`src/rtl/simd_result_drain.sv`:
```
// Result drain for a SIMD adder tree: tracks issued operand tokens through the
// array latency, captures L1/L2/L3 sums into a frame FIFO and serializes words.
module simd_result_drain #(
  parameter int BW    = 8,
  parameter int LAT   = 3,
  parameter int DEPTH = 2
) (
  input  logic                       clk,
  input  logic                       rst,
  input  logic                       issue_valid,
  input  logic [1:0]                 lvl_sel,
  output logic                       issue_ready,
  input  logic [15:0][2*BW-1:0]      iL1,
  input  logic [3:0][2*BW-1:0]       iL2,
  input  logic [2*BW-1:0]            iL3,
  output logic                       o_valid,
  input  logic                       o_ready,
  output logic [2*BW-1:0]            o_data,
  output logic [4:0]                 o_idx,
  output logic                       o_last,
  output logic                       err_drop,
  output logic                       dbg_state
);

  // Output handshake: a word transfers on a rising edge where o_valid && o_ready;
  // while o_valid && !o_ready the word, index and last flag hold stable.

  localparam int W  = 2 * BW;
  localparam int AW = (DEPTH > 1) ? $clog2(DEPTH) : 1;
  localparam int CW = $clog2(DEPTH + 1);

  typedef struct packed {
    logic [15:0][W-1:0] l1;
    logic [3:0][W-1:0]  l2;
    logic [W-1:0]       l3;
    logic [1:0]         lvl;
  } frame_t;

  typedef enum logic {IDLE = 1'b0, SEND = 1'b1} state_t;

  state_t               state_q, state_d;
  logic [4:0]           idx_q, idx_d;
  logic [LAT-1:0]       dv_q, dv_d;
  logic [LAT-1:0][1:0]  dl_q, dl_d;
  frame_t               mem_q [DEPTH];
  frame_t               mem_d [DEPTH];
  logic [AW-1:0]        wr_ptr_q, wr_ptr_d, rd_ptr_q, rd_ptr_d;
  logic [CW-1:0]        cnt_q, cnt_d;
  logic [CW-1:0]        cred_q, cred_d;
  logic                 err_q, err_d;

  logic                 accept, capture, pop, fifo_empty;
  frame_t               head;
  logic [W-1:0]         word;
  logic [4:0]           last_idx;

  function automatic logic [AW-1:0] ptr_inc(input logic [AW-1:0] p);
    return (p == AW'(DEPTH - 1)) ? '0 : p + 1'b1;
  endfunction

  assign accept     = issue_valid && issue_ready;
  assign capture    = dv_q[LAT-1];
  assign fifo_empty = (cnt_q == '0);
  assign head       = mem_q[rd_ptr_q];
  assign pop        = (state_q == SEND) && o_ready && o_last;

  // Credits cover tokens in flight plus stored frames; capture only moves a
  // credit from the delay line into the FIFO, so it never changes the count.
  assign issue_ready = (cred_q < CW'(DEPTH));

  always_ff @(posedge clk) begin
    if (rst) begin
      state_q  <= IDLE;
      idx_q    <= '0;
      dv_q     <= '0;
      dl_q     <= '0;
      wr_ptr_q <= '0;
      rd_ptr_q <= '0;
      cnt_q    <= '0;
      cred_q   <= '0;
      err_q    <= 1'b0;
      for (int i = 0; i < DEPTH; i++) mem_q[i] <= '0;
    end else begin
      state_q  <= state_d;
      idx_q    <= idx_d;
      dv_q     <= dv_d;
      dl_q     <= dl_d;
      wr_ptr_q <= wr_ptr_d;
      rd_ptr_q <= rd_ptr_d;
      cnt_q    <= cnt_d;
      cred_q   <= cred_d;
      err_q    <= err_d;
      for (int i = 0; i < DEPTH; i++) mem_q[i] <= mem_d[i];
    end
  end

  always_comb begin
    dv_d    = '0;
    dl_d    = '0;
    dv_d[0] = accept;
    dl_d[0] = lvl_sel;
    for (int i = 1; i < LAT; i++) begin
      dv_d[i] = dv_q[i-1];
      dl_d[i] = dl_q[i-1];
    end
  end

  always_comb begin
    for (int i = 0; i < DEPTH; i++) mem_d[i] = mem_q[i];
    wr_ptr_d = wr_ptr_q;
    rd_ptr_d = rd_ptr_q;
    if (capture) begin
      mem_d[wr_ptr_q] = '{l1: iL1, l2: iL2, l3: iL3, lvl: dl_q[LAT-1]};
      wr_ptr_d        = ptr_inc(wr_ptr_q);
    end
    if (pop) rd_ptr_d = ptr_inc(rd_ptr_q);
    cnt_d  = cnt_q + CW'(capture) - CW'(pop);
    cred_d = cred_q + CW'(accept) - CW'(pop);
    err_d  = err_q | (issue_valid & ~issue_ready);
  end

  // Next-state logic for the serializer.
  always_comb begin
    state_d = state_q;
    idx_d   = idx_q;
    case (state_q)
      IDLE: begin
        idx_d = '0;
        if (!fifo_empty) state_d = SEND;
      end
      SEND: begin
        if (o_ready) begin
          if (o_last) begin
            state_d = IDLE;
            idx_d   = '0;
          end else begin
            idx_d = idx_q + 5'd1;
          end
        end
      end
      default: state_d = IDLE;
    endcase
  end

  // Word selection; L2 words in the combined frame sit at idx 16..19, so the
  // low two index bits address them directly.
  always_comb begin
    word     = '0;
    last_idx = 5'd0;
    case (head.lvl)
      2'd0: begin
        word     = head.l1[idx_q[3:0]];
        last_idx = 5'd15;
      end
      2'd1: begin
        word     = head.l2[idx_q[1:0]];
        last_idx = 5'd3;
      end
      2'd2: begin
        word     = head.l3;
        last_idx = 5'd0;
      end
      default: begin
        if (idx_q < 5'd16)      word = head.l1[idx_q[3:0]];
        else if (idx_q < 5'd20) word = head.l2[idx_q[1:0]];
        else                    word = head.l3;
        last_idx = 5'd20;
      end
    endcase
  end

  // Output logic.
  always_comb begin
    o_valid   = (state_q == SEND);
    o_data    = o_valid ? word : '0;
    o_idx     = idx_q;
    o_last    = o_valid && (idx_q == last_idx);
    err_drop  = err_q;
    dbg_state = state_q;
  end

endmodule

```
`config.mk`:
```
export PLATFORM = asap7
export DESIGN_NAME = simd_result_drain
export DESIGN_NICKNAME = d
export VERILOG_FILES = /design/src/rtl/simd_result_drain.sv
export SDC_FILE = /design/constraint.sdc
export NUM_CORES = 2
export LEC_CHECK = 0
export BUFFER_PORTS_ARGS = -buffer_cell BUFx4_ASAP7_75t_R
export CAP_MARGIN = 10
export CELL_PAD_IN_SITES_DETAIL_PLACEMENT = 1
export CELL_PAD_IN_SITES_GLOBAL_PLACEMENT = 2
export CORE_ASPECT_RATIO = 0.8
export CORE_MARGIN = 1
export CORE_UTILIZATION = 39
export CORNER = WC
export CTS_CLUSTER_SIZE = 28
export DETAILED_ROUTE_END_ITERATION = 7
export PLACE_DENSITY = 0.92
export SLEW_MARGIN = 5
export SYNTH_ARGS = -nofsm -noshare
export SYNTH_HDL_FRONTEND = slang
export SYNTH_SLANG_ARGS = --single-unit
```
`constraint.sdc`:
```
# times in ps, capacitances in fF
create_clock -name clk -period 504 [get_ports clk]
set_input_delay 25.2 -clock clk [delete_from_list [all_inputs] [get_ports clk]]
set_output_delay 25.2 -clock clk [all_outputs]
set_load 0.5 [all_outputs]
```
==> impl_metrics.yaml <==
synth:
  synth_top_area_share: 0.3801
  yosysMostFrequentCell: "BUFx2"
  synthCells: 4414
  syn_area_um2: 536.2
  yosys-top-cells-area: "DFFHQNx1, OA211x2, BUFx2"
  synth_top_cell_by_area: "DFFHQNx1"
  async_flop_share: 0
  synthFlopType: "DFFHQNx1"
  synth_commonest_cells: "BUFx2, OA211x2, DFFHQNx1"
  syn_area_per_cell_um2: 0.1215
  ys_ff_latch: 699
  yosysWarnings: 1
  synth_seq_area_share: 0.3801
  syn_nets: 4756
  ys_types: 34
timing:
  hold_viol: 0
  maxSlewHeadroom: 0.1401
  drv_slew: 0
  tightest_slew_ps: 275.2
  finClkSkew_ps: 13.94
  fin_ws_ps: -233.7
  setup_viol: 27
  finalCriticalPeriod_ps: 737.7
  post-route-period-util: 1.464
  fmax_ghz: 1.356
  rsz0062_at_grt: "true"
global_routing:
  first_global_vias: 38620
  grt_max_degree: 87
  grt_usage: 0.1209
  grt.overflow.total: 0
  grt_pass1_wl_um: 23060
cells_and_area:
  multi_input_area_um2: 242.6
  drive_above_1_share: 0.5682
  seq_area_um2: 204.0
  nNetsFinal: 5516
  n_antenna_cell: 0
  num-fill-cells: 8807
  utilization: 0.4679
  area_growth_pct: 19.06
critical_path:
  cp-start-kind: "flop"
  crit_path_frequent_cell: "BUFx12f"
  path_class: "flop to output pin"
  arrival_ps: 713
  crit_buf_inv: 4
  crit_path_end_kind: "output pin"
  cp_cell_sequence: "BUFx12f > BUFx12f > BUFx12f > OA211x2 > OA21x2 > OA221x2 > OA31x2 > OA21x2 > BUFx4"
  slowest_stage: "DFFHQNx3"
  cp.required_ps: 479
  r2r_slack_ps: -64
  crit_family: "compound AO/OA/AOI/OAI gates"
  worstPathMaxFanout: 34
  critical_path.max_stage_delay_ps: 134
clock_network:
  cts_max_path_buffers: 3
  cts_root_buffer: "BUFx8"
  worstSkewPairLatency_ps: 146
  clkSinkCount: 699
  cts_max_level: 2
  cts_buffers: 41
  cts_tree: "built"
  clk_pin_slew_ps: 26
detailed_routing:
  drtIter0Drc: 1244
  post-route-drc-count: 0
  drt_wl_total_um: 16510
  viasPerCell: 7.889
  first_pass_iters: 5
  post_drt_wl_per_cell_um: 2.995
  ant_nets: 0
  num_vias: 43480
floorplan:
  boundaryPins: 368
  core-area_um2: 1364
  row_count: 122
  initial_core_util: 0.3930
  die_y_um: 35.17
  dieArea_um2: 1528
  die_w_um: 43.46
power:
  finalPower_mw: 2.828
  leakage_nw: 9767
  power.density_nw_per_um2: 4430
  ir_worst_vdd_mv: 2.403
placed_design:
  hpwl_um: 10710
  finalWeightedCongestion: 0.5736
  io_buffers: 367
run:
  maxCapViolations: 0
min_path:
  min_path_type: "primary input to flop"
  worstHoldStart: "iL1[232]"
outcome:
  violations: "negative setup slack"
  status: "finished with violations"
==> timing repair <==
action                     in CTS  in global routing
pin swaps                      12                 11
cloned                          2                  1
gates resized for setup        75                 31
hold buffers                  866                325
setup buffers                  10                  6
hold endpoints to repair      693                204
setup endpoints to repair      28                 28
==> path summary, 6_finish.rpt <==
path              cells past startpoint             to
hold / removal                        5  mem_q[1][314]
setup reg to reg                     10       cnt_q[1]
setup / recovery                      9     o_data[13]
hold reg to reg                       1        dl_d[5]
==> state kept, by name (all words and copies together) (netlist names), named ones only <==
signal / flops
cnt_q: 2
cred_q: 2
o_idx: 5
dl_d: 4
mem_q: 676
rd_ptr_q: 1
dbg_state: 1
err_drop: 1
wr_ptr_q: 1
dv_q: 3
dl_q: 2
==> stage by stage <==
stage                     area [um^2]  hold slack, ps  std cells  TNS [ps]  setup WS, ps
final                           638.4           10.52       5512     -4205        -233.7
after global routing            638.4           2.612       5512     -4592        -246.0
after CTS                       613.1          -65.70       5182     -4085        -236.5
after detailed placement        526.4           72.51       4229     -1866        -90.20
after global placement          526.4           71.97       4229     -1720        -82.54
after floorplan                 536.2           34.83       4414         0         24.29
==> cell usage in the layout, fill, tap and decap left out, types with 6 or more instances in the layout <==
| cell type | synthesis | final |
|---|---|---|
| AND2x2 | 114 | 112 |
| AND3x1 | 23 | 18 |
| AO21x1 | 258 | 255 |
| AO221x1 | 13 | 13 |
| AO222x2 | 11 | 11 |
| AO32x1 | 14 | 14 |
| AOI211x1 | 11 | 11 |
| AOI22x1 | 21 | 21 |
| BUFx10 | 0 | 7 |
| BUFx12f | 2 | 19 |
| BUFx16f | 0 | 38 |
| BUFx2 | 1038 | 1262 |
| BUFx24 | 0 | 7 |
| BUFx3 | 19 | 42 |
| BUFx4 | 0 | 363 |
| BUFx4f | 8 | 14 |
| BUFx5 | 0 | 13 |
| BUFx6f | 2 | 82 |
| DFFHQNx1 | 699 | 694 |
| INVx1 | 256 | 253 |
| NAND2x1 | 660 | 657 |
| NOR2x1 | 55 | 54 |
| OA211x2 | 870 | 870 |
| OA21x2 | 55 | 55 |
| OR3x1 | 224 | 224 |
| OR4x1 | 15 | 15 |
| OR5x1 | 6 | 6 |
==> worst register-to-register path, stage delays in order, from the launching register on <==
cell and delay (ps):
DFFHQNx3 134, BUFx6f 50, BUFx12f 33, BUFx12f 42, BUFx6f 25, OA211x2 49
AO21x2 48, BUFx6f 32, AND3x4 48, OA211x2 61, OR2x2 36
==> cells by family (layout without fill, tap and decap cells) <==
| family | Yosys count | in the layout | synth area share |
|---|---|---|---|
| simple gates | 1109 | 1109 | 0.1822 |
| buf+inv | 1328 | 2120 | 0.1687 |
| flops | 699 | 699 | 0.3801 |
| xor+xnor | 5 | 5 | 0.001495 |
| compound gates | 1273 | 1273 | 0.2675 |
==> area by class of cell <==
cell class / count / area share
inverters: 259 / 0.01809
clock inverters: 9 / 0.001530
well taps: 306 / 0.01398
repair buffers: 1786 / 0.2381
flip-flops and latches: 699 / 0.3195
multi-input cells: 2387 / 0.3800
clock buffers: 66 / 0.02880
==> power by group <==
group          internal [mW]  leakage (nW)  switching, mW
Sequential              1.33          1790         0.0193
Combinational          0.217          7570          0.144
Clock                  0.613           413          0.490
Total                   2.17          9770          0.654
==> layer usage <==
metal | vias to the layer above | GRT usage | wire, um
M5 | 4 | 0.03339 | 679
M4 | 410 | 0.02350 | 1571
M3 | 2828 | 0.2481 | 8169
M7 | - | 0 | 0
M2 | 24190 | 0.2831 | 6087
M6 | 0 | 0 | 0
M1 | 16060 | - | -
Power figures use the tool's default switching activity.
